File: config.mk
export PLATFORM = asap7
export DESIGN_NAME = program_counter_stack
export DESIGN_NICKNAME = d
export VERILOG_FILES = /design/src/rtl/pc_pkg.sv /design/src/rtl/return_stack.sv /design/src/rtl/program_counter_stack.sv
export SDC_FILE = /design/constraint.sdc
export NUM_CORES = 1
export LEC_CHECK = 0
export BUFFER_PORTS_ARGS = -buffer_cell BUFx2_ASAP7_75t_R
export CORE_ASPECT_RATIO = 2
export CORE_MARGIN = 1
export CORE_UTILIZATION = 46
export CORNER = BC
export DETAILED_ROUTE_END_ITERATION = 6
export PLACE_DENSITY = 0.69
export SYNTH_ARGS = -nofsm -noshare
export SYNTH_HDL_FRONTEND = slang
export SYNTH_SLANG_ARGS = --single-unit
File: constraint.sdc
# times in ps, capacitances in fF
create_clock -name clk -period 160 [get_ports clk]
set_input_delay 8 -clock clk [delete_from_list [all_inputs] [get_ports clk]]
set_output_delay 8 -clock clk [all_outputs]
set_load 1 [all_outputs]
File: src/rtl/pc_pkg.sv
// Shared definitions for the program counter with return-address stack.
//   pc_op_t   : the single operation executed in a cycle
//   pc_decode : fixed-priority strobe decode (ret > call > jump > count_en > hold),
//               also reused by the controller for tracing
package pc_pkg;

  localparam int unsigned PC_ADDR_W      = 4;
  localparam int unsigned PC_STACK_DEPTH = 4;

  typedef enum logic [2:0] {
    PC_HOLD,
    PC_INC,
    PC_JUMP,
    PC_CALL,
    PC_RET
  } pc_op_t;

  function automatic pc_op_t pc_decode(input logic ret, input logic call, input logic jump,
                                       input logic count_en);
    if (ret) begin
      return PC_RET;
    end else if (call) begin
      return PC_CALL;
    end else if (jump) begin
      return PC_JUMP;
    end else if (count_en) begin
      return PC_INC;
    end
    return PC_HOLD;
  endfunction

endpackage

File: src/rtl/return_stack.sv
// LIFO return-address stack, single port, one push or one pop per cycle.
//   clk, rst : clock and synchronous active-high reset (clears sp only)
//   push/pop : push din / drop top entry; push when full and pop when empty are ignored
//   din      : value to push
//   dout     : current top entry (undefined while empty)
//   sp       : number of valid entries
//   full     : sp == DEPTH
//   empty    : sp == 0
module return_stack #(
  parameter int unsigned WIDTH = 4,
  parameter int unsigned DEPTH = 4,
  localparam int unsigned SpW  = $clog2(DEPTH + 1)
) (
  input  logic             clk,
  input  logic             rst,
  input  logic             push,
  input  logic             pop,
  input  logic [WIDTH-1:0] din,
  output logic [WIDTH-1:0] dout,
  output logic [SpW-1:0]   sp,
  output logic             full,
  output logic             empty
);

  // Sized to the full sp range so indexing by sp needs no width adaptation;
  // entries at or above DEPTH are never written.
  logic [WIDTH-1:0] mem [2**SpW];
  logic [SpW-1:0]   sp_q;
  logic [SpW-1:0]   top_idx;
  logic             do_push;
  logic             do_pop;

  assign full    = (sp_q == SpW'(DEPTH));
  assign empty   = (sp_q == '0);
  assign do_push = push && !full && !rst;
  assign do_pop  = pop && !empty && !do_push;
  assign top_idx = sp_q - SpW'(1);
  assign dout    = mem[top_idx];
  assign sp      = sp_q;

  always_ff @(posedge clk) begin
    if (rst) begin
      sp_q <= '0;
    end else if (do_push) begin
      sp_q <= sp_q + SpW'(1);
    end else if (do_pop) begin
      sp_q <= sp_q - SpW'(1);
    end
  end

  // Storage is deliberately not reset; only sp defines which entries are valid.
  always_ff @(posedge clk) begin
    if (do_push) begin
      mem[sp_q] <= din;
    end
  end

endmodule

File: src/rtl/program_counter_stack.sv
// Program counter with JUMP/CALL/RET support and a hardware return-address stack.
//   clk, rst    : clock and synchronous active-high reset
//   count_en    : increment PC (mod 2^ADDR_W)
//   jump        : PC <= set_count
//   call        : push PC+1, PC <= set_count (dropped entirely when the stack is full)
//   ret         : PC <= popped return address (no-op when the stack is empty)
//   set_count   : jump/call target
//   count       : registered program address
//   sp          : number of valid stack entries
//   stack_full  : sp == STACK_DEPTH
//   stack_empty : sp == 0
//   overflow    : sticky, call attempted while full
//   underflow   : sticky, ret attempted while empty
module program_counter_stack
  import pc_pkg::*;
#(
  parameter int unsigned ADDR_W      = PC_ADDR_W,
  parameter int unsigned STACK_DEPTH = PC_STACK_DEPTH,
  parameter int unsigned RESET_ADDR  = 0
) (
  input  logic                               clk,
  input  logic                               rst,
  input  logic                               count_en,
  input  logic                               jump,
  input  logic                               call,
  input  logic                               ret,
  input  logic [ADDR_W-1:0]                  set_count,
  output logic [ADDR_W-1:0]                  count,
  output logic [$clog2(STACK_DEPTH+1)-1:0]   sp,
  output logic                               stack_full,
  output logic                               stack_empty,
  output logic                               overflow,
  output logic                               underflow
);

  localparam logic [ADDR_W-1:0] ResetVal = ADDR_W'(RESET_ADDR);

  pc_op_t            op;
  logic [ADDR_W-1:0] count_q;
  logic [ADDR_W-1:0] count_inc;
  logic [ADDR_W-1:0] stack_top;
  logic              push;
  logic              pop;
  logic              overflow_q;
  logic              underflow_q;

  assign op        = pc_decode(ret, call, jump, count_en);
  assign count_inc = count_q + ADDR_W'(1);
  assign push      = (op == PC_CALL) && !stack_full;
  assign pop       = (op == PC_RET) && !stack_empty;

  return_stack #(
    .WIDTH (ADDR_W),
    .DEPTH (STACK_DEPTH)
  ) u_return_stack (
    .clk   (clk),
    .rst   (rst),
    .push  (push),
    .pop   (pop),
    .din   (count_inc),
    .dout  (stack_top),
    .sp    (sp),
    .full  (stack_full),
    .empty (stack_empty)
  );

  always_ff @(posedge clk) begin
    if (rst) begin
      count_q     <= ResetVal;
      overflow_q  <= 1'b0;
      underflow_q <= 1'b0;
    end else begin
      case (op)
        PC_INC:  count_q <= count_inc;
        PC_JUMP: count_q <= set_count;
        PC_CALL: begin
          // A call into a full stack is dropped, including its jump.
          if (stack_full) begin
            overflow_q <= 1'b1;
          end else begin
            count_q <= set_count;
          end
        end
        PC_RET: begin
          if (stack_empty) begin
            underflow_q <= 1'b1;
          end else begin
            count_q <= stack_top;
          end
        end
        default: ;
      endcase
    end
  end

  assign count     = count_q;
  assign overflow  = overflow_q;
  assign underflow = underflow_q;

endmodule

# Yosys cells after proc, flatten, opt, wreduce, memory -nomap -nowiden
# Memory sizes are Yosys's and may differ from the RTL's.
# Cells that the tools add are included.
[word_totals]
mem_count = 1
register_bits = 9
out_inout_bits = 11
mem_bits_rw = 32
inputBits = 10
[classes]
eq_ne = 7
addsub = 3
reduce_logical = 16
muxes = 16
[memory_table]
columns = ["name", "depth", "word_bits", "read_ports", "rd_clocked_by_memory_dff", "wr", "line_no", "source"]
rows = [
  ["u_return_stack.mem", 8, 4, 1, 0, 1, "return_stack.sv:27", "logic [WIDTH-1:0] mem [2**SpW];"],
]
[ops]
columns = ["operator", "count"]
rows = [
  ["3-bit 2-to-1 mux", 7],
  ["4-bit one-hot mux with 4 select lines", 1],
  ["4-bit 2-to-1 mux", 2],
  ["3-bit by 2-bit equality test with 1-bit output, second input constant", 2],
  ["3-bit equality test, second input constant", 2],
  ["1-bit logical AND", 6],
  ["1-bit 2-to-1 mux", 6],
  ["4-bit by 1-bit adder with 4-bit output, second input constant", 1],
  ["1-bit zero test", 4],
  ["2-bit inequality test, second input constant", 2],
  ["2-bit AND reduction", 2],
  ["4-bit nonzero test", 1],
  ["3-bit by 1-bit adder with 3-bit output, second input constant", 1],
  ["3-bit by 1-bit equality test with 1-bit output, second input constant", 1],
  ["3-bit zero test", 1],
  ["3-bit AND reduction", 1],
  ["3-bit by 1-bit subtractor with 3-bit output, second input constant", 1],
  ["2-bit nonzero test", 1],
]

# Depth between registers and ports, before layout
# Gate-level depths: netlist of run 1.
[logic_depth]
ltp_word = 13
mapped_depth = 7
ltp_nobuf = 5

# Cells and area by module
# A second synthesis of run 1 with hierarchy kept.
[unflattened]
hier_cells = 234
hier_area_um2 = 29.976
[by_module_without_submodules]
columns = ["mod", "instances", "cells_per_inst", "area_each_um2", "seq_area_each_um2"]
rows = [
  ["return_stack", 1, 179, 23.547, 9.040],
  ["program_counter_stack", 1, 55, 6.430, 1.750],
]

# Least setup slack after synthesis of run 1
# No wires, ideal clock.
[synth_path]
kind = "flip-flop to flip-flop"
startpoint = "register u_return_stack.sp_q[0] (netlist: u_return_stack.sp[0])"
endpoint = "memory u_return_stack.mem[5][0]"
n_path_buf = 4
arrival_time_ps = 163.2
path_slack_ps = -18.2
period_less_slack_ps = 178.2
stages_incl_launch_ff = 8
path_cell_list = "DFFHQNx1 BUFx6f BUFx3 BUFx3 OR5x1 BUFx3 NAND2x1 OA21x2"
[synth_between]
elab_chain_len = 7
[synth_lines]
columns = ["item", "line_no", "source"]
rows = [
  ["start: declaration", "return_stack.sv:28", "logic [SpW-1:0] sp_q;"],
  ["start signal: assignment", "return_stack.sv:45", "sp_q <= sp_q + SpW'(1);"],
  ["start signal: assignment", "return_stack.sv:47", "sp_q <= sp_q - SpW'(1);"],
  ["3-bit equality test", "return_stack.sv:33", "assign full = (sp_q == SpW'(DEPTH));"],
  ["1-bit zero test", "return_stack.sv:35, program_counter_stack.sv:49", ""],
  ["1-bit logical AND", "program_counter_stack.sv:49", "assign push = (op == PC_CALL) && !stack_full;"],
  ["1-bit logical AND (2 in a row)", "return_stack.sv:35", "assign do_push = push && !full && !rst;"],
  ["1-bit 2-to-1 mux", "return_stack.sv:53", "if (do_push) begin"],
  ["1-bit 2-to-1 mux (not written as such)", "return_stack.sv:54", "mem[sp_q] <= din;"],
  ["end: declaration", "return_stack.sv:27", ""],
]
# Parallel ways exist; a longest one is shown, timed or not.

# Worst setup path after layout of run 1
[layout_path]
startpoint = "register u_return_stack.sp_q[0] (netlist: u_return_stack.sp[0])"
endpoint = "register count_q[0] (netlist: count[0])"
[layout_between]
elab_chain_len = 4
word_cells_on_any_way = 9
classes_between = "add/sub (1); eq/ne (3); mux (2); reduce/logical (2); memory (1)"
[layout_lines]
columns = ["item", "line_no", "source"]
rows = [
  ["3-bit by 1-bit subtractor with 3-bit output", "return_stack.sv:37", "assign top_idx = sp_q - SpW'(1);"],
  ["memory read 8 x 4 bit", "-", ""],
  ["4-bit 2-to-1 mux", "program_counter_stack.sv:85", "if (stack_empty) begin"],
  ["4-bit one-hot mux with 4 select lines", "program_counter_stack.sv:73", "case (op)"],
  ["end signal: assignment", "program_counter_stack.sv:74", "PC_INC: count_q <= count_inc;"],
  ["end signal: assignment", "program_counter_stack.sv:75", "PC_JUMP: count_q <= set_count;"],
  ["end signal: assignment", "program_counter_stack.sv:88", "count_q <= stack_top;"],
  ["end: declaration", "program_counter_stack.sv:39", "logic [ADDR_W-1:0] count_q;"],
]
# Parallel ways exist; a longest one is shown, timed or not. The select of a mux whose other input is x is not followed.
# A chain may end at the register's enable or synchronous reset.

==> results.json, run 1 <==
{
  "status": "complete, but fails checks",
  "violations": "setup timing",
  "hold_path.class": "input port to flip-flop",
  "die_w_um": 7.70,
  "die_h_um": 13.4,
  "swShare_pct": 27.7,
  "worst_hold_slack_ps": 1.55,
  "worstSetupPathType": "flip-flop to flip-flop",
  "post-dp-hpwl_um": 484,
  "m4_usage_pct": 1.98,
  "synth_ff_type": "DFFHQNx1",
  "synthAdderAreaFrac_pct": 0,
  "ioPinCount": 21,
  "dr_total_vias": 2223,
  "clock_latency_ps": 42,
  "setup_viol": 32,
  "endpoint_kind": "flip-flop",
  "vdd_drop_max_mv": 14.3,
  "arrival_ps": 214,
  "synth_area_sq_um": 29.9,
  "drt-vias-per-instance": 5.80,
  "synth-compound-area-share_pct": 25.9,
  "place_congestion": 0.504,
  "period_needed_ps": 174,
  "antenna_cells": 0,
  "syn_area_per_cell_sq_um": 0.125,
  "cts_buffers": 5,
  "cp.required_ps": 200,
  "p_sw_mw": 0.250,
  "cts_tree": "done",
  "powerDensity_nw_per_um2": 23300,
  "grt_pass1_vias": 2229,
  "crit_fanout": 6,
  "layout-drive-gt1-share_pct": 51.8,
  "start_util_pct": 47.6,
  "utilization_pct": 61.7,
  "top_usage_layer": "M3",
  "grtUsagem2_pct": 14.4,
  "leakagePower_nw": 28.5,
  "dieArea_sq_um": 103,
  "power_frac_comb_pct": 26.9,
  "grt-ovfl-total": 0,
  "wl_per_cell_um": 1.64,
  "clkSlewWorstSetupHoldPaths_ps": 17,
  "setup_slack_ps": -14.2,
  "rows": 41,
  "cts_sinks": 37,
  "start_kind": "flip-flop",
  "ys_types": 32,
  "clock_skew_ps": 1.98,
  "port_buffers": 20,
  "drtIter0Drc": 23,
  "ant_nets": 0,
  "synth_area_leader_cell": "DFFHQNx1",
  "netlist_instances": 240,
  "cts_buffer_depth": 2,
  "wirelength_um": 630,
  "root_buffer": "BUFx4",
  "synthSimpleGateAreaFrac_pct": 26.4,
  "r2r_setup_slack_ps": -14,
  "final_max_slew_viol_count": 0,
  "yosysWarningCount": 2,
  "relSlewSlack_pct": 88.7,
  "synth_commonest_cells": "NAND2x1, DFFHQNx1, OA21x2, INVx1, AO21x1",
  "htree_levels": 2,
  "worst_pin_slew_ps": 36.3,
  "ys_seq_area_share_pct": 36.1,
  "drc_errors": 0,
  "synthTopCellsByArea": "DFFHQNx1, OA21x2, NAND2x1",
  "power_frac_seq_pct": 48.8,
  "synth-seq-cells": 37,
  "area_delta_synth_final_pct": 29.5,
  "grt_max_degree": 13,
  "finalHoldViolCount": 0,
  "intPower_mw": 0.652,
  "use_m3_pct": 18.7,
  "period_share_pct": 109,
  "syn-num-nets": 250,
  "core_area_sq_um": 62.8,
  "synth_most_common_cell": "NAND2x1",
  "layout.nets": 310,
  "firstDrtPassIters": 2,
  "clock.fmax_mhz": 5740,
  "grt_setup_unrepaired": "true",
  "synth_comb_area_leader": "simple AND/OR/NAND/NOR gates",
  "maxCapViolCount": 0,
  "grt_pass1_wl_um": 1020,
  "clockPowerShare_pct": 24.3,
  "hold_depth": 4,
  "ys_async_sr_fraction_pct": 0,
  "rr_worst_depth": 6,
  "finalPower_mw": 0.902,
  "synth_xor_xnor_area_share_pct": 1.66,
  "synth_top_area_share_pct": 36.1,
  "grt_use_total_pct": 7.95
}
-- state kept, by name, indices dropped and copies added (netlist names) --
name                flops
underflow               1
overflow                1
count                   4
u_return_stack.sp       3
u_return_stack.mem     28
-- what timing repair did --
| item | 4_1_cts | 5_1_grt |
|---|---|---|
| setup buffers | 7 | 2 |
| pin swaps | 10 | 8 |
| endpoints found under the setup margin | 35 | 37 |
| gates cloned | 1 | 1 |
| gates resized for setup | 19 | 11 |
| hold buffers | 1 | 0 |
| hold endpoints to repair | 1 | 0 |
-- placed cells by master (no fill, tap or decap), drive strengths merged, types with 3 or more instances in the layout --
cell type and count:
AND2 8, AND3 10, AND4 3, AO21 12, AOI21 3, BUF 82
DFFHQN 37, INV 21, NAND2 39, NOR2 6, OA21 37, OA211 11
OR3 10, OR4 4, OR5 3
-- final timing paths --
| path | start | end |
|---|---|---|
| hold / removal | rst | u_return_stack.sp[0] |
| hold reg to reg | u_return_stack.mem[3][1] | u_return_stack.mem[3][1] |
| setup reg to reg | u_return_stack.sp[0] | count[0] |
| setup / recovery | u_return_stack.sp[0] | count[0] |
-- cell families after synthesis --
group                  after synthesis
AND/OR/NAND/NOR                     86
AO/OA/AOI/OAI                       72
buffers and inverters               42
flip-flops                          37
XOR/XNOR                             3
-- power by group through the flow --
stage	registers (mW)	logic, mW	clock network, mW
after floorplan	0.450	0.185	0
after global placement	0.453	0.233	0
after detailed placement	0.452	0.233	0
after CTS	0.441	0.242	0.225
after global routing	0.443	0.253	0.233
final	0.441	0.243	0.219
-- metal layers --
layer  vias to the layer above  part of all wire [%]  wire, um
M1                         934                     -         -
M2                        1203                    33       211
M3                          70                    59       370
M4                          16                   4.6        29
M5                           0                   2.9        18
M6                           0                     0         0
M7                           -                     0         0
-- through the flow --
step / instance area, sq um / TNS (ps) / std cells / setup WS (ps)
after global placement: 36.0 / -459 / 363 / -24.2
after CTS: 38.1 / -211 / 380 / -12.8
after detailed placement: 36.0 / -478 / 363 / -24.6
final: 38.7 / -211 / 383 / -14.2
after floorplan: 30.6 / -333 / 240 / -14.3
after global routing: 38.7 / -347 / 383 / -17.1
-- cell type report --
cell class                 count  area (sq um)
clock buffer                   7         0.700
clock inverter                 1        0.0729
fill                         331          24.0
inverter                      20          1.05
multi-input combinational    161          16.3
sequential                    37          10.8
tap                           82          2.39
timing repair buffer          75          7.35
-- worst max-delay path, stage by stage, from the launching register on --
cell	delay [ps]
DFFHQNx2	53
BUFx6f	20
NAND2x1	6
OA211x2	25
OA211x2	22
AO221x1	22
OA211x2	22
Power figures use the tool's default switching activity.
==> run 2: changes to the inputs <==
Settings changed: GPL_ROUTABILITY_DRIVEN set to 1, PLACE_DENSITY 0.69 to 0.66.
Clock period 160 ps to 210 ps, I/O delays scaled along.
==> results.json, run 2 (synthesized netlist as in run 1, its figures left out) <==
{
  "status": "finished clean",
  "crit_fanout": 12,
  "r2r_setup_slack_ps": 15,
  "path_cells": "INVx1, OR5x1, NAND2x1, OA21x2",
  "wirelength_um": 618,
  "leakagePower_nw": 20.7,
  "grt-ovfl-total": 0,
  "slowest_delay_ps": 59,
  "worst_pin_slew_ps": 68.2,
  "final_max_slew_viol_count": 0,
  "cts_sinks": 37,
  "cts_tree": "done",
  "maxCapViolCount": 0,
  "setup_viol": 0,
  "die_w_um": 7.70,
  "clock_latency_ps": 42,
  "grt_use_total_pct": 7.75,
  "antenna_cells": 0,
  "period_share_pct": 93.0,
  "start_util_pct": 47.6,
  "drt-vias-per-instance": 6.14,
  "rr_worst_depth": 4,
  "area_delta_synth_final_pct": 11.3,
  "worstSetupPathType": "flip-flop to flip-flop",
  "endpoint_kind": "flip-flop",
  "largest_reg_flops": 28,
  "grt_pass1_vias": 2000,
  "post-dp-hpwl_um": 467,
  "firstDrtPassIters": 3,
  "clkSlewWorstSetupHoldPaths_ps": 16,
  "r2r_end": "u_return_stack.mem[6][3]",
  "critical_path.top_delay_family": "simple AND/OR/NAND/NOR gates",
  "cts_buffer_depth": 2,
  "grt_pass1_wl_um": 982,
  "grt_max_degree": 27,
  "m2_length_um": 202,
  "powerDensity_nw_per_um2": 19600,
  "largest_register": "u_return_stack.mem",
  "cts_setup_buffers": 0,
  "dieArea_sq_um": 103,
  "ant_nets": 0,
  "period_needed_ps": 195,
  "tns_ps": 0,
  "dr_total_vias": 2069,
  "place_congestion": 0.496,
  "die_h_um": 13.4,
  "rows": 41,
  "clock_skew_ps": 2.39,
  "worst_hold_slack_ps": 3.97,
  "drtIter0Drc": 48,
  "hold_start": "ret",
  "layout_common_cells": "NAND2x1, OA21x2, DFFHQNx1",
  "finalHoldViolCount": 0,
  "hold_path.class": "input port to flip-flop",
  "wl_per_cell_um": 1.83,
  "grt_setup_unrepaired": "false",
  "cp.required_ps": 244,
  "top_layer": "M5",
  "critPathBufInv": 1,
  "ioPinCount": 21,
  "port_buffers": 20,
  "crit_slowest_cell": "OR5x1",
  "cts_buffers": 5,
  "final_common_cell": "NAND2x1",
  "core_area_sq_um": 62.8,
  "drc_errors": 0,
  "arrival_ps": 230,
  "clock.fmax_mhz": 5120,
  "wl_m3_um": 368,
  "start_kind": "flip-flop",
  "min_to": "u_return_stack.sp[0]",
  "vdd_drop_max_mv": 9.37,
  "root_buffer": "BUFx4",
  "relSlewSlack_pct": 78.7,
  "layout.nets": 265,
  "htree_levels": 2,
  "wl_m4_um": 31,
  "layout-drive-gt1-share_pct": 38.8,
  "rr_startpoint": "u_return_stack.sp[0]",
  "n_fill_cell": 393,
  "hold_depth": 3
}
## run 2: layout make-up
cell class	count	area [sq um]	area share, %
Timing Repair Buffer	30	2.36	7.10
Tap cell	82	2.39	7.18
Sequential cell	37	10.8	32.4
Inverter	20	0.904	2.72
Multi-Input combinational cell	161	16.1	48.5
Clock buffer	7	0.700	2.10
## run 2: repair_timing
| item | in CTS | in global routing |
|---|---|---|
| gates resized for setup | 0 | 0 |
| hold endpoints to repair | 1 | 0 |
| hold buffers | 2 | 0 |
## run 2: power by group
part	switching [mW]	internal, mW
clock network	0.0850	0.0746
registers	0.0261	0.312
logic	0.0691	0.0851
## run 2: worst max-delay path by stage
stage | start | to | slack, ps | cells past startpoint
finish | u_return_stack.sp[0] | u_return_stack.mem[6][3] | 15 | 4
global route | u_return_stack.sp[0] | u_return_stack.mem[6][0] | 9 | 4
CTS | u_return_stack.sp[0] | u_return_stack.mem[6][3] | 16 | 4
detailed placement | u_return_stack.sp[0] | u_return_stack.mem[6][0] | 13 | 4
global placement | u_return_stack.sp[0] | count[1] | 15 | 6
floorplan | u_return_stack.sp[0] | u_return_stack.mem[5][0] | 32 | 7
## run 2: layer usage
layer | track usage, % | vias up
M1 | - | 843
M2 | 13.5 | 1151
M3 | 18.6 | 62
M4 | 2.02 | 13
M5 | 2.80 | 0
M6 | 0 | 0
M7 | 0 | -
## run 2: tightest hold or removal path, delay by kind of cell
kind / cells / cell delay, ps
buffers and inverters: 1 / 18
AO/OA/AOI/OAI: 1 / 13
AND/OR/NAND/NOR: 1 / 15
## run 2: through the flow
step	worst slack (ps)	std cells	utilization, %	power (mW)	instance area, sq um
floorplan	31.8	240	-	0.479	29.9
global placement	15.3	328	51.7	0.501	32.4
detailed placement	13.0	328	51.7	0.501	32.4
CTS	15.7	337	53.0	0.656	33.3
global route	9.10	337	53.0	0.671	33.3
finish	14.8	337	53.0	0.652	33.3
==> run 3: changes to the inputs <==
Settings changed: ABC_AREA set to 1.
==> results.json, run 3 <==
{
  "n_fill_cell": 378,
  "finalHoldViolCount": 0,
  "antenna_cells": 0,
  "hold_path.class": "input port to flip-flop",
  "synth_most_common_cell": "NOR2x1",
  "powerDensity_nw_per_um2": 41000,
  "m2_length_um": 204,
  "post-place-ws_ps": 24.1,
  "setup_viol": 0,
  "drtIter0Drc": 25,
  "period_needed_ps": 187,
  "ys_async_sr_fraction_pct": 0,
  "worst_pin_slew_ps": 58.6,
  "period_share_pct": 89.2,
  "relSlewSlack_pct": 81.7,
  "grt_max_degree": 16,
  "dieArea_sq_um": 109,
  "die_w_um": 7.89,
  "wirelength_um": 595,
  "area_delta_synth_final_pct": 14.8,
  "synthTopCellsByArea": "DFFHQNx1, NOR2x1, AO21x1",
  "regArea_sq_um": 10.8,
  "grt_setup_unrepaired": "false",
  "grt-ovfl-total": 0,
  "tns_ps": 0,
  "setup_slack_ps": 22.6,
  "place_congestion": 0.500,
  "dr_total_vias": 1954,
  "layout.nets": 288,
  "syn-num-nets": 258,
  "synth_commonest_cells": "NOR2x1, DFFHQNx1, AO21x1, INVx1",
  "grt_pass1_wl_um": 952,
  "syn_area_per_cell_sq_um": 0.129,
  "status": "finished clean",
  "endpoint_kind": "flip-flop",
  "drc_errors": 0,
  "cts_buffer_depth": 2,
  "synth_ff_type": "DFFHQNx1",
  "hold_buffers": 8,
  "post-dp-hpwl_um": 472,
  "clock_latency_ps": 42,
  "htree_levels": 2,
  "synth_area_leader_cell": "DFFHQNx1",
  "ioPinCount": 21,
  "crit_fanout": 6,
  "ant_nets": 0,
  "yosysWarningCount": 2,
  "ys_seq_area_share_pct": 33.9,
  "arrival_ps": 222,
  "cts_resized": 0,
  "cts_sinks": 37,
  "start_kind": "flip-flop",
  "cts_setup_buffers": 0,
  "layout-drive-gt1-share_pct": 27.2,
  "clkSlewWorstSetupHoldPaths_ps": 17,
  "rows": 43,
  "clock.fmax_mhz": 5340,
  "synth_area_sq_um": 31.9,
  "cp.required_ps": 244,
  "vdd_drop_max_mv": 23.1,
  "grt_use_total_pct": 7.29,
  "final_max_slew_viol_count": 0,
  "largest_reg_flops": 28,
  "root_buffer": "BUFx4",
  "wl_m4_um": 21,
  "final_common_cell": "NOR2x1",
  "clock_skew_ps": 2.07,
  "maxCapViolCount": 0,
  "multiInputGateArea_sq_um": 18.6,
  "port_buffers": 20,
  "layout_common_cells": "NOR2x1, DFFHQNx1, AO21x1",
  "synth-seq-cells": 37,
  "firstDrtPassIters": 3,
  "synth_top_area_share_pct": 33.9,
  "wl_per_cell_um": 1.63,
  "worstSetupPathType": "flip-flop to flip-flop",
  "die_h_um": 13.8,
  "start_util_pct": 47.1,
  "drt-vias-per-instance": 5.35,
  "core_area_sq_um": 67.7,
  "wl_m3_um": 354,
  "grt_pass1_vias": 1976,
  "ys_types": 28,
  "cts_tree": "done",
  "leakagePower_nw": 21.0,
  "cts_buffers": 5,
  "largest_register": "u_return_stack.mem",
  "netlist_instances": 248
}
-- run 3: changes by cell type after synthesis, sizes merged, moves of 7 or more --
cell   change
OA21      -36
BUF       -12
OR3       -10
AND3       -7
AO21      +21
NAND2     -20
OAI21     +13
NOR2      +61
AOI21     +12
OA211     -11
-- run 3: routing by layer --
metal  GRT usage (%)  share of wire, %
M2              13.1                34
M3              17.3                59
M4              1.82               3.5
M5              2.63               2.5
M6                 0                 0
M7                 0                 0
-- run 3: worst paths after layout --
kind                                            from  slack [ps]  cells past startpoint  endpoint
worst max-delay path            u_return_stack.sp[1]          23                      8  count[2]
worst min-delay path                            call           4                      5  overflow
worst max register to register  u_return_stack.sp[1]          23                      8  count[2]
worst min register to register              overflow          36                      1  overflow
-- run 3: where the power goes --
group / internal [mW] / switching [mW]
clock: 0.112 / 0.0881
combinational: 0.316 / 0.408
sequential: 0.467 / 0.108
-- run 3: kinds of logic after synthesis --
kind of cell,after synthesis,share of synthesized area (%)
compound gates,65,21.0
xor+xnor,7,3.52
buf+inv,33,7.69
flops,37,33.9
simple gates,106,33.9
-- run 3: metrics by stage --
step	instance area (sq um)	instances	utilization, %	total power [mW]	hold slack [ps]
final	36.6	365	54.0	1.50	3.56
after global routing	36.6	365	54.0	1.55	3.81
after CTS	36.6	365	54.0	1.51	3.88
after detailed placement	35.0	349	51.7	1.31	24.2
after global placement	35.0	349	51.7	1.31	24.5
after floorplan	31.9	248	-	1.22	5.23
-- run 3: area by class of cell --
class / instances / share of cell area [%]
inverters: 23 / 3.11
clock buffers: 8 / 2.67
multi-input cells: 178 / 50.9
well taps: 86 / 6.86
flip-flops and latches: 37 / 29.5
repair buffers: 33 / 6.94
-- run 3: worst max-delay path, cell delays in order (launching register included) --
cell	delay [ps]
DFFHQNx1	54
NAND2x2	30
NOR2x2	19
NAND2x2	18
NAND2x2	13
OAI21x1	12
NAND2x1	8
AOI21x1	10
BUFx2	14
